===== src/rtl/key_cmd_if.sv =====
// Keypad-side bundle: raw key code and held flag in, decoded command pulses out.
interface key_cmd_if;
    logic [3:0] tecla;
    logic       flag;
    logic       p1_up;
    logic       p1_down;
    logic       p1_fire;
    logic       p2_up;
    logic       p2_down;
    logic       p2_fire;
    logic       key_pulse;
    logic [3:0] key_code;

    modport master (
        output tecla, flag,
        input  p1_up, p1_down, p1_fire, p2_up, p2_down, p2_fire, key_pulse, key_code
    );

    modport slave (
        input  tecla, flag,
        output p1_up, p1_down, p1_fire, p2_up, p2_down, p2_fire, key_pulse, key_code
    );
endinterface


===== src/rtl/key_cmd_decoder.sv =====
// Debounces keypad presses, auto-repeats movement keys and maps key codes to
// single-cycle player command pulses.
module key_cmd_decoder #(
    parameter int DEBOUNCE_CYC  = 250000,
    parameter int REPEAT_DELAY  = 7500000,
    parameter int REPEAT_PERIOD = 2500000,
    parameter int CNT_W         = 24
) (
    input  logic     clk,
    input  logic     nreset,
    key_cmd_if.slave kb
);

    localparam logic [CNT_W-1:0] DEB_C = CNT_W'(DEBOUNCE_CYC);
    localparam logic [CNT_W-1:0] RD_C  = CNT_W'(REPEAT_DELAY);
    localparam logic [CNT_W-1:0] RP_C  = CNT_W'(REPEAT_PERIOD);

    typedef enum logic [2:0] {ARM, IDLE, DEB, HOLD, REPEAT} state_t;

    state_t           state, state_nx;
    logic             flag_m, flag_s;
    logic [3:0]       tecla_m, tecla_s;
    logic [CNT_W-1:0] cnt, cnt_nx, cnt_inc;
    logic [CNT_W-1:0] rel, rel_nx, rel_inc;
    logic [3:0]       key_code_nx, fire_code;
    logic             fire, repeatable;
    logic [5:0]       cmd_nx;

    // Two-flop synchronizer; nothing downstream looks at the raw inputs.
    always_ff @(posedge clk or negedge nreset) begin
        if (!nreset) begin
            flag_m  <= 1'b0;
            flag_s  <= 1'b0;
            tecla_m <= '0;
            tecla_s <= '0;
        end else begin
            // NOTE: non-blocking so every flop samples the pre-edge value of its source.
            flag_m  <= kb.flag;
            flag_s  <= flag_m;
            tecla_m <= kb.tecla;
            tecla_s <= tecla_m;
        end
    end

    assign cnt_inc    = (cnt == '1) ? cnt : cnt + 1'b1;
    assign rel_inc    = (rel == '1) ? rel : rel + 1'b1;
    assign repeatable = (kb.key_code == 4'h5) || (kb.key_code == 4'h0) ||
                        (kb.key_code == 4'h3) || (kb.key_code == 4'h9);

    always_comb begin
        // NOTE: every output of this block gets a default first, so no path infers a latch.
        state_nx    = state;
        cnt_nx      = cnt;
        rel_nx      = rel;
        key_code_nx = kb.key_code;
        fire        = 1'b0;
        fire_code   = kb.key_code;
        case (state)
            ARM: begin
                if (flag_s) begin
                    cnt_nx = '0;
                end else if (cnt_inc == DEB_C) begin
                    state_nx = IDLE;
                    cnt_nx   = '0;
                end else begin
                    cnt_nx = cnt_inc;
                end
            end
            IDLE: begin
                if (flag_s) begin
                    state_nx = DEB;
                    cnt_nx   = '0;
                end
            end
            DEB: begin
                if (!flag_s) begin
                    state_nx = IDLE;
                end else if (cnt_inc == DEB_C) begin
                    state_nx    = HOLD;
                    cnt_nx      = '0;
                    rel_nx      = '0;
                    key_code_nx = tecla_s;
                    fire        = 1'b1;
                    fire_code   = tecla_s;
                end else begin
                    cnt_nx = cnt_inc;
                end
            end
            HOLD, REPEAT: begin
                // Repeat timer keeps running through short drops; only a full release stops it.
                cnt_nx = cnt_inc;
                rel_nx = flag_s ? '0 : rel_inc;
                if (!flag_s && (rel_inc == DEB_C)) begin
                    state_nx = IDLE;
                    cnt_nx   = '0;
                    rel_nx   = '0;
                end else if (repeatable && (cnt_inc == ((state == HOLD) ? RD_C : RP_C))) begin
                    state_nx = REPEAT;
                    cnt_nx   = '0;
                    fire     = 1'b1;
                end
            end
            default: state_nx = ARM;
        endcase
    end

    always_comb begin
        cmd_nx = '0;
        if (fire) begin
            case (fire_code)
                4'h5:    cmd_nx = 6'b100000;
                4'h0:    cmd_nx = 6'b010000;
                4'hA:    cmd_nx = 6'b001000;
                4'h3:    cmd_nx = 6'b000100;
                4'h9:    cmd_nx = 6'b000010;
                4'hB:    cmd_nx = 6'b000001;
                default: cmd_nx = 6'b000000;
            endcase
        end
    end

    always_ff @(posedge clk or negedge nreset) begin
        if (!nreset) begin
            state       <= ARM;
            cnt         <= '0;
            rel         <= '0;
            kb.key_code <= '0;
            kb.key_pulse <= 1'b0;
            kb.p1_up    <= 1'b0;
            kb.p1_down  <= 1'b0;
            kb.p1_fire  <= 1'b0;
            kb.p2_up    <= 1'b0;
            kb.p2_down  <= 1'b0;
            kb.p2_fire  <= 1'b0;
        end else begin
            state       <= state_nx;
            cnt         <= cnt_nx;
            rel         <= rel_nx;
            kb.key_code <= key_code_nx;
            kb.key_pulse <= fire;
            kb.p1_up    <= cmd_nx[5];
            kb.p1_down  <= cmd_nx[4];
            kb.p1_fire  <= cmd_nx[3];
            kb.p2_up    <= cmd_nx[2];
            kb.p2_down  <= cmd_nx[1];
            kb.p2_fire  <= cmd_nx[0];
        end
    end

endmodule

===== src/flat_wrapper.sv =====
// flat-port wrapper written by rule: the top's interface ports become plain ports
module key_cmd_decoder_flat 
#(
    parameter int DEBOUNCE_CYC  = 250000,
    parameter int REPEAT_DELAY  = 7500000,
    parameter int REPEAT_PERIOD = 2500000,
    parameter int CNT_W         = 24
)
  (clk, nreset, kb_tecla, kb_flag, kb_p1_up, kb_p1_down, kb_p1_fire, kb_p2_up, kb_p2_down, kb_p2_fire, kb_key_pulse, kb_key_code);
  key_cmd_if kb_i ();
  input  logic clk;
  input  logic nreset;
  input wire logic [$bits(kb_i.tecla)-1:0] kb_tecla;
  input wire logic [$bits(kb_i.flag)-1:0] kb_flag;
  output wire logic [$bits(kb_i.p1_up)-1:0] kb_p1_up;
  output wire logic [$bits(kb_i.p1_down)-1:0] kb_p1_down;
  output wire logic [$bits(kb_i.p1_fire)-1:0] kb_p1_fire;
  output wire logic [$bits(kb_i.p2_up)-1:0] kb_p2_up;
  output wire logic [$bits(kb_i.p2_down)-1:0] kb_p2_down;
  output wire logic [$bits(kb_i.p2_fire)-1:0] kb_p2_fire;
  output wire logic [$bits(kb_i.key_pulse)-1:0] kb_key_pulse;
  output wire logic [$bits(kb_i.key_code)-1:0] kb_key_code;
  assign kb_i.tecla = kb_tecla;
  assign kb_i.flag = kb_flag;
  assign kb_p1_up = kb_i.p1_up;
  assign kb_p1_down = kb_i.p1_down;
  assign kb_p1_fire = kb_i.p1_fire;
  assign kb_p2_up = kb_i.p2_up;
  assign kb_p2_down = kb_i.p2_down;
  assign kb_p2_fire = kb_i.p2_fire;
  assign kb_key_pulse = kb_i.key_pulse;
  assign kb_key_code = kb_i.key_code;
  key_cmd_decoder #(.DEBOUNCE_CYC(DEBOUNCE_CYC), .REPEAT_DELAY(REPEAT_DELAY), .REPEAT_PERIOD(REPEAT_PERIOD), .CNT_W(CNT_W)) u_core (.clk(clk), .nreset(nreset), .kb(kb_i));
endmodule

===== config.mk =====
export PLATFORM = asap7
export DESIGN_NAME = key_cmd_decoder_flat
export DESIGN_NICKNAME = d
export VERILOG_FILES = /design/src/rtl/key_cmd_if.sv /design/src/rtl/key_cmd_decoder.sv /design/src/flat_wrapper.sv
export SDC_FILE = /design/constraint.sdc
export NUM_CORES = 1
export LEC_CHECK = 0
export BUFFER_PORTS_ARGS = -buffer_cell BUFx2_ASAP7_75t_R
export CORE_ASPECT_RATIO = 0.75
export CORE_UTILIZATION = 30
export CORNER = TC
export DETAILED_ROUTE_END_ITERATION = 6
export PLACE_DENSITY = 0.59
export SYNTH_ARGS = -nofsm -noshare
export SYNTH_HDL_FRONTEND = slang
export SYNTH_SLANG_ARGS = --single-unit

===== constraint.sdc =====
# times in ps, capacitances in fF
create_clock -name clk -period 570 [get_ports clk]
set_input_delay 28.5 -clock clk [delete_from_list [all_inputs] [get_ports clk]]
set_output_delay 28.5 -clock clk [all_outputs]
set_load 1 [all_outputs]

==> results of run 1 <==
flip-flops by register name, summed over array words and instances, names as in the netlist:
name	count
u_core.kb.p1_up	1
u_core.kb.p1_down	1
u_core.kb.p1_fire	1
u_core.kb.key_code	4
u_core.state	3
u_core.flag_m	1
u_core.cnt	24
u_core.kb.key_pulse	1
u_core.kb.p2_down	1
u_core.kb.p2_up	1
u_core.rel	24
u_core.tecla_s	4
u_core.tecla_m	4
u_core.kb.p2_fire	1
u_core.flag_s	1
what timing repair did:
item                                   CTS  global route
endpoints found under the hold margin   40             0
setup buffers                            0             0
hold buffers                            16             0
cell families after synthesis:
logic type | after synthesis
and+or+nand+nor | 179
buffers and inverters | 87
other | 1
DFF | 72
xor gates and xnor gates | 19
AOI/OAI and AO/OA | 153
stage by stage:
stage	instances	instance area, sq um	hold WS [ps]	utilization (%)	power, W
final	718	81.6	3.14	34.5	0.000208
after global routing	718	81.6	5.75	34.5	0.000216
after CTS	718	81.6	5.25	34.5	0.000210
after detailed placement	686	78.5	34.0	33.2	0.000103
after global placement	686	78.5	34.0	33.2	0.000103
after floorplan	582	75.4	7.34	-	0.0000986
routing by layer:
layer	track usage, %	share of wire [%]
M2	17.3	43
M3	11.3	45
M4	2.07	11
M5	1.14	1.4
M6	0	0
M7	0	0
worst min-delay path by stage:
stage	start	endpoint	slack (ps)
2_1_floorplan	nreset	u_core.cnt[0]	7
3_3_place_gp	kb_tecla[2]	u_core.tecla_m[2]	34
3_5_place_dp	kb_tecla[1]	u_core.tecla_m[1]	34
4_1_cts	nreset	u_core.rel[12]	5
5_1_grt	kb_tecla[1]	u_core.tecla_m[1]	6
6_report	nreset	u_core.rel[11]	3
cell type report:
class	count	area share [%]
multi-input cells	351	48.6
clock inverters	6	1.00
repair buffers	56	5.41
clock buffers	10	1.38
tie cells	72	3.86
inverters	53	2.86
flip-flops and latches	72	33.4
well taps	98	3.50
Yosys cell counts (all sizes together), types with 6 or more instances:
cell type | n | area share [%]
DFFASRHQN | 72 | 38
INV | 53 | 3.2
AO21 | 38 | 4.6
BUF | 34 | 4.1
OR3 | 28 | 3.4
NOR2 | 25 | 3.0
OR4 | 25 | 3.5
AND3 | 22 | 2.7
AOI21 | 19 | 3.1
OAI21 | 19 | 3.1
OA21 | 16 | 2.3
XNOR2 | 16 | 3.6
AND2 | 15 | 1.8
OR2 | 15 | 1.8
AO32 | 14 | 2.3
OAI22 | 13 | 2.6
NAND2 | 12 | 1.5
AND4 | 9 | 1.3
AND5 | 9 | 1.7
OR5 | 9 | 1.5
NOR3 | 7 | 1.7
OA31 | 7 | 2.1
AO22 | 6 | 1.1
report_power, final:
part           switching (W)  internal [W]  total (W)
Sequential        0.00000135     0.0000871  0.0000884
Clock              0.0000641     0.0000421   0.000106
Combinational     0.00000975    0.00000377  0.0000136
critical path, stage by stage, from the launching register on:
cell and delay, ps:
DFFASRHQNx1 83, OR5x1 82, OR4x1 54, XNOR2x2 34, AND5x1 42, AND5x1 47
AOI21x1 43, AND3x2 43, OR3x1 60, AO32x1 48
==> impl_metrics.ini, run 1 <==
[run_status]
status = finished clean

[placement]
io_buffers = 17
globalplace.congestion = 0.607
dpl.hpwl_microns = 1180
pre_cts_ws_ps = 33.8

[cts]
cts_root_buf = BUFx4
cts_tree = built
cts.clk_slew.worst_paths_ps = 27
ctsResizeCount = 0
cts_max_level = 3
clkLatencyLatePin_ps = 66
clock_sinks = 72
clock_path_buffers = 2
cts_buffers = 9

[sta]
final_hold_viol_count = 0
setup_ws_ps = 23.0
finClkSkew_ps = 5.03
period_share_pct = 96.0
rsz0062_at_grt = no
final_max_slew_viol_count = 0
final.setup.tns_ps = 0
period_minus_slack_ps = 547
setup_viol = 0
worst_pin_slew_ps = 176
max_freq_mhz = 1830
relSlewSlack_pct = 44.9

[grt]
overflow = 0
grt_pass1_vias = 4735
grt_pass1_wl_microns = 2550
track_usage_pct = 6.47
grt_start_max_net_pins = 38

[synth]
yosys.area_share.simple_pct = 24.6
yosysUniqueCellTypes = 44
synthAdderAreaFrac_pct = 0
mappedNetlistArea_sq_um = 72.3
synth-warning-count = 1
synth_comb_area_leader = compound AO/OA/AOI/OAI gates
postSynth.asyncResetShare_pct = 100
ys_seq_elements = 72
synth_cells = 511
synth-xor-area-share_pct = 4.28
seq_area_frac_synth_pct = 37.8
ys.flop_type = DFFASRHQNx1
syn_avg_cell_area_sq_um = 0.141
synth_compound_area_share_pct = 26.0

[critical_path]
startpoint_type = flip-flop
required_ps = 630
cp-end-kind = flip-flop
rr_worst_depth = 9
worst-setup-path-type = flip-flop to flip-flop
crit_start = u_core.rel[4]
endpoint = u_core.cnt[13]
arrival_ps = 607
path_max_fanout = 12
r2r_slack_ps = 23
timing.rr.start = u_core.rel[4]
r2r_end = u_core.cnt[13]

[die]
die_y_microns = 15.4
row_count = 49
die_area_sq_um = 308
start_util_pct = 30.6
fp.dieW_microns = 19.9
core_area_sq_um = 236
io_pins = 18

[detailed_routing]
dr.pass1.iters = 4
drt_iter0_markers = 144
ant_nets = 0
wl_m3_microns = 732
avgViaCountPerCell = 7.74
drcViolationCount = 0
vias = 5560
wl_m4_microns = 177
wl_m2_microns = 696
finalWirelength_microns = 1630
wl_per_cell_microns = 2.27

[finish]
multiInputGateArea_sq_um = 39.6
nNetsFinal = 622
nFillCells = 1071
antenna_cells = 0
final_cell_mix = DFFASRHQNx1, TIEHIx1, INVx1, AO21x1, BUFx2
seq_area_sq_um = 27.3
areaGrowthSynthToFinish_pct = 12.9
drive_gt1_share_pct = 25.6

[power_and_ir_drop]
p_per_area_mw_per_mm2 = 2550
cellLeakagePower_nw = 63.0
ir_drop_mv = 1.33

[min_path]
worst_hold_path_type = input port to async pin

[flow_run]
drv_cap = 0
Note: power is estimated with default switching activity, not from simulation.
==> run 2: changes to the inputs <==
--- a/config.mk
+++ b/config.mk
@@ -6,9 +6,10 @@
 export NUM_CORES = 1
 export LEC_CHECK = 0
 export BUFFER_PORTS_ARGS = -buffer_cell BUFx2_ASAP7_75t_R
-export CORE_ASPECT_RATIO = 0.75
+export CORE_MARGIN = 1.5
 export CORE_UTILIZATION = 30
 export CORNER = TC
+export CTS_BUF_LIST = BUFx8_ASAP7_75t_R BUFx16f_ASAP7_75t_R
 export DETAILED_ROUTE_END_ITERATION = 6
 export PLACE_DENSITY = 0.59
 export SYNTH_ARGS = -nofsm -noshare
==> run 2 against run 1 <==
  * Total power is 11% higher
  * Fmax is 0.77% lower
  * Design area is 1.3% higher
  * Register-to-register slack worse by 4 ps
  * Utilization is 0.16 points higher
  * Clock-buffer cell count is 1 lower
  * Global-route usage is 1.1 points lower
  * Flip-flop and latch count stayed put
  * Wire length is 7.1% lower
  * Non-clock buffer count is 8 lower
  * Sequential power is 0.5% higher
  * Largest cell class unchanged
==> impl_metrics.ini, run 2 (synthesis gave the netlist of run 1 again) <==
[sta]
relSlewSlack_pct = 31.9
period_share_pct = 96.7
final_hold_viol_count = 0
max_freq_mhz = 1810
final.setup.tns_ps = 0
setup_viol = 0
rsz0062_at_grt = no
worst_pin_slew_ps = 218
period_minus_slack_ps = 551
finClkSkew_ps = 4.37
final_max_slew_viol_count = 0

[detailed_routing]
finalWirelength_microns = 1510
wl_m4_microns = 122
drt_iter0_markers = 235
dr.pass1.iters = 4
avgViaCountPerCell = 7.28
ant_nets = 0
drcViolationCount = 0
wl_per_cell_microns = 2.08
wl_m2_microns = 606
wl_m3_microns = 762
vias = 5287
topRoutingLayerUsed = M5

[critical_path]
slowest_delay_ps = 80
cp_common_cell = AO32x1
cpMaxStageDelayCell = OR4x1
path_delay_family = simple AND/OR/NAND/NOR gates
startpoint_type = flip-flop
required_ps = 619
path_max_fanout = 18
r2r_end = u_core.cnt[13]
crit_buf_inv = 0
crit_path_cell_trace = OR4x1 -> NOR3x2 -> AND5x1 -> OA222x2 -> AND5x2 -> AOI211x1 -> AO32x1 -> OR3x1 -> AO32x1
worst-setup-path-type = flip-flop to flip-flop
rr_worst_depth = 9
cp-end-kind = flip-flop
arrival_ps = 600
timing.rr.start = u_core.cnt[0]
r2r_slack_ps = 19

[finish]
drive_gt1_share_pct = 24.7
nFillCells = 1085
nNetsFinal = 614
areaGrowthSynthToFinish_pct = 14.4
antenna_cells = 0
fin_cells = 726
final_cell_mix = DFFASRHQNx1, TIEHIx1, INVx1, AO21x1, BUFx2
reg_top3 = u_core.cnt: 24 flops, u_core.rel: 24 flops
final_cell_area_sq_um = 82.7

[power_and_ir_drop]
clock_power_share_pct = 56.0
power.share.switching_pct = 34.0
pwr-share-seq_pct = 38.3
ir_drop_mv = 1.18
power_switching_w = 0.0000788
cellLeakagePower_nw = 63.0
p_per_area_mw_per_mm2 = 2800
internal_power_w = 0.000153
comb_power_share_pct = 5.7

[min_path]
worst_hold_path_type = input port to flip-flop
hp-start = kb_tecla[3]
hold_end = u_core.tecla_m[3]
holdPathStages = 3

[grt]
grt_pass1_vias = 4770
track_usage_pct = 5.40
grt_start_max_net_pins = 59
grt_pass1_wl_microns = 2460
overflow = 0

[cts]
cts_max_level = 3
clkLatencyLatePin_ps = 56
clock_path_buffers = 2
post-cts-setup-buffers = 0
cts_tree = built
clock_sinks = 72
cts_root_buf = BUFx8
cts_buffers = 9
hold_buffers = 12
ctsResizeCount = 0
cts.clk_slew.worst_paths_ps = 19

[run_status]
status = finished clean

[placement]
globalplace.congestion = 0.557
dpl.hpwl_microns = 1100
dpl_cell_area_sq_um = 78.7
io_buffers = 17
placed_cells = 698

[die]
fp.dieW_microns = 18.5
die_y_microns = 18.5
core_area_sq_um = 239
die_area_sq_um = 343
start_util_pct = 30.3
io_pins = 18
row_count = 57

[flow_run]
drv_cap = 0
-- run 2: changes by cell type in the layout (fill, tap and decap cells not counted), sizes merged --
cell,change
BUF,-9
CKINVDC,+3
INV,-2
-- run 2: tightest hold or removal path: cells and delay by family --
kind	cells	cell delay, ps
buf+inv	3	50
-- run 2: worst max path at each step --
stage,endpoint,cells past startpoint,startpoint
5_1_grt,u_core.cnt[13],9,u_core.cnt[0]
6_report,u_core.cnt[13],9,u_core.cnt[0]
4_1_cts,u_core.cnt[13],9,u_core.cnt[0]
3_5_place_dp,u_core.cnt[13],9,u_core.cnt[0]
3_3_place_gp,u_core.cnt[13],9,u_core.cnt[0]
2_1_floorplan,u_core.kb.p1_up,10,u_core.cnt[6]
-- run 2: cell type report --
type / count / area [sq um] / share of cell area, %
Tie cell: 72 / 3.15 / 3.81
Clock buffer: 9 / 1.57 / 1.90
Tap cell: 114 / 3.32 / 4.02
Inverter: 53 / 2.33 / 2.82
Timing Repair Buffer: 48 / 3.83 / 4.64
Multi-Input combinational cell: 351 / 39.6 / 47.9
Clock inverter: 7 / 1.57 / 1.90
Sequential cell: 72 / 27.3 / 33.0
-- run 2: power by group through the flow --
| stage | Combinational (W) | Clock (W) | Sequential (W) |
|---|---|---|---|
| 6_report | 0.0000131 | 0.000130 | 0.0000888 |
| 4_1_cts | 0.0000131 | 0.000131 | 0.0000888 |
| 3_5_place_dp | 0.0000117 | 0 | 0.0000912 |
| 2_1_floorplan | 0.00000757 | 0 | 0.0000911 |
| 5_1_grt | 0.0000142 | 0.000138 | 0.0000887 |
| 3_3_place_gp | 0.0000116 | 0 | 0.0000911 |
-- run 2: metal layers --
metal / up-vias / global-route usage (%)
M5: 0 / 0.945
M2: 3017 / 12.7
M1: 1977 / -
M7: - / 0
M4: 25 / 1.47
M3: 268 / 11.0
M6: 0 / 0
-- run 2: per-stage QoR --
step / hold slack [ps] / total power, W / utilization (%) / setup slack [ps]
finish: 6.99 / 0.000232 / 34.7 / 18.8
global route: 3.15 / 0.000240 / 34.7 / 5.74
CTS: 5.36 / 0.000233 / 34.7 / 24.0
detailed placement: 34.0 / 0.000103 / 33.0 / 30.5
global placement: 34.1 / 0.000103 / 33.0 / 35.3
floorplan: 7.34 / 0.0000986 / - / 84.5
==> run 3: changes to the inputs <==
--- a/config.mk
+++ b/config.mk
@@ -5,7 +5,7 @@
 export SDC_FILE = /design/constraint.sdc
 export NUM_CORES = 1
 export LEC_CHECK = 0
-export BUFFER_PORTS_ARGS = -buffer_cell BUFx2_ASAP7_75t_R
+export BUFFER_PORTS_ARGS = -buffer_cell BUFx4_ASAP7_75t_R
 export CORE_MARGIN = 1.5
 export CORE_UTILIZATION = 30
 export CORNER = TC
==> run 3 against run 2 <==
  * Clock-buffer cell count stayed put
  * Non-clock buffer count is 1 lower
  * Hold slack worse by 5.9 ps
  * Global-route usage hardly changed
  * Utilization is 0.26 points lower
  * Critical path depth is 1 higher
  * Clock power is 6% lower
  * Sequential power hardly changed
  * Critical path type unchanged
==> impl_metrics.ini, run 3 (synthesis gave the netlist of run 1 again) <==
[detailed_routing]
finalWirelength_microns = 1530
wl_per_cell_microns = 2.11
dr.pass1.iters = 4
drcViolationCount = 0
ant_nets = 0
avgViaCountPerCell = 7.40
drt_iter0_markers = 137
vias = 5365

[grt]
grt_pass1_wl_microns = 2450
track_usage_pct = 5.39
overflow = 0
grt_pass1_vias = 4801
grt_start_max_net_pins = 73

[sta]
period_minus_slack_ps = 552
final_hold_viol_count = 0
final.setup.tns_ps = 0
finClkSkew_ps = 5.16
setup_viol = 0
max_freq_mhz = 1810
worst_pin_slew_ps = 209
rsz0062_at_grt = no
relSlewSlack_pct = 34.7
final_max_slew_viol_count = 0
period_share_pct = 96.9

[finish]
reg_top3 = u_core.cnt: 24 flops, u_core.rel: 24 flops
drive_gt1_share_pct = 24.4
nNetsFinal = 613
antenna_cells = 0
final_cell_mix = DFFASRHQNx1, TIEHIx1, INVx1, AO21x1, OR3x1
areaGrowthSynthToFinish_pct = 13.6
final_util_pct = 34.4

[critical_path]
arrival_ps = 602
timing.rr.start = u_core.cnt[0]
rr_worst_depth = 10
crit_buf_inv = 1
cp.depth = 10
required_ps = 619
path_delay_family = simple AND/OR/NAND/NOR gates
crit_start = u_core.cnt[0]
worst-setup-path-type = flip-flop to flip-flop
cpMaxStageDelayCell = OR4x1
r2r_end = u_core.cnt[13]
slowest_delay_ps = 79
startpoint_type = flip-flop
endpoint = u_core.cnt[13]
path_max_fanout = 11
crit_path_cell_trace = OR4x1 -> BUFx3 -> OR3x1 -> AOI211x1 -> AOI21x1 -> OR5x1 -> OR5x1 -> AND3x2 -> OR3x1 -> AO32x1
cp-end-kind = flip-flop
r2r_slack_ps = 18

[cts]
clock_sinks = 72
cts.clk_slew.worst_paths_ps = 18
cts_max_level = 3
cts_root_buf = BUFx8
cts_buffers = 9
cts_tree = built
clkLatencyLatePin_ps = 56
clock_path_buffers = 2
ctsResizeCount = 0

[die]
row_count = 57
io_pins = 18
core_area_sq_um = 239
die_y_microns = 18.5
fp.dieW_microns = 18.5
start_util_pct = 30.3
die_area_sq_um = 343

[placement]
io_buffers = 17
globalplace.congestion = 0.554
dpl.hpwl_microns = 1100

[power_and_ir_drop]
p_per_area_mw_per_mm2 = 2730
ir_drop_mv = 1.22
cellLeakagePower_nw = 64.1

[flow_run]
drv_cap = 0

[run_status]
status = finished clean

[min_path]
worst_hold_path_type = input port to async pin
## run 3: how the worst min path moves through the flow
stage               cells past startpoint        start           endpoint  slack [ps]
floorplan                               0       nreset      u_core.cnt[0]           7
global placement                        1  kb_tecla[2]  u_core.tecla_m[2]          41
detailed placement                      1  kb_tecla[1]  u_core.tecla_m[1]          41
CTS                                     1       nreset     u_core.cnt[14]          11
global route                            1       nreset     u_core.cnt[14]          12
finish                                  1       nreset     u_core.cnt[14]           1
## run 3: power breakdown
part	leakage (nW)	switching [W]	total, W	internal (W)
sequential	10.5	0.00000116	0.0000889	0.0000877
combinational	50.7	0.00000961	0.0000131	0.00000348
clock	2.81	0.0000626	0.000122	0.0000593
## run 3: repair_timing
item | in CTS | in global routing
setup buffers | 0 | 0
endpoints found under the setup margin | 0 | 0
hold buffers | 10 | 0
hold endpoints to repair | 5 | 0
## run 3: metrics by stage
step	hold WS, ps	total power, W	area (sq um)	setup slack [ps]	std cells
floorplan	7.34	0.0000986	75.4	84.5	582
global placement	41.1	0.000103	79.2	36.0	699
detailed placement	41.1	0.000103	79.2	27.7	699
CTS	11.4	0.000226	82.1	23.8	725
global route	11.9	0.000232	82.1	5.91	725
finish	1.12	0.000224	82.1	17.5	725
## run 3: cell type report
type / count / area (sq um)
Fill cell: 1105 / 156
Sequential cell: 72 / 27.3
Multi-Input combinational cell: 351 / 39.6
Tap cell: 114 / 3.32
Timing Repair Buffer: 47 / 4.21
Tie cell: 72 / 3.15
Clock buffer: 9 / 1.57
Clock inverter: 7 / 0.583
Inverter: 53 / 2.33
## run 3: metal layers
metal  global-route usage [%]  vias up  routed length, microns
M1                          -     1975                       -
M2                       12.8     3068                     598
M3                       11.1      299                     790
M4                       1.10       23                     119
M5                       1.18        0                      22
M6                          0        0                       0
M7                          0        -                       0
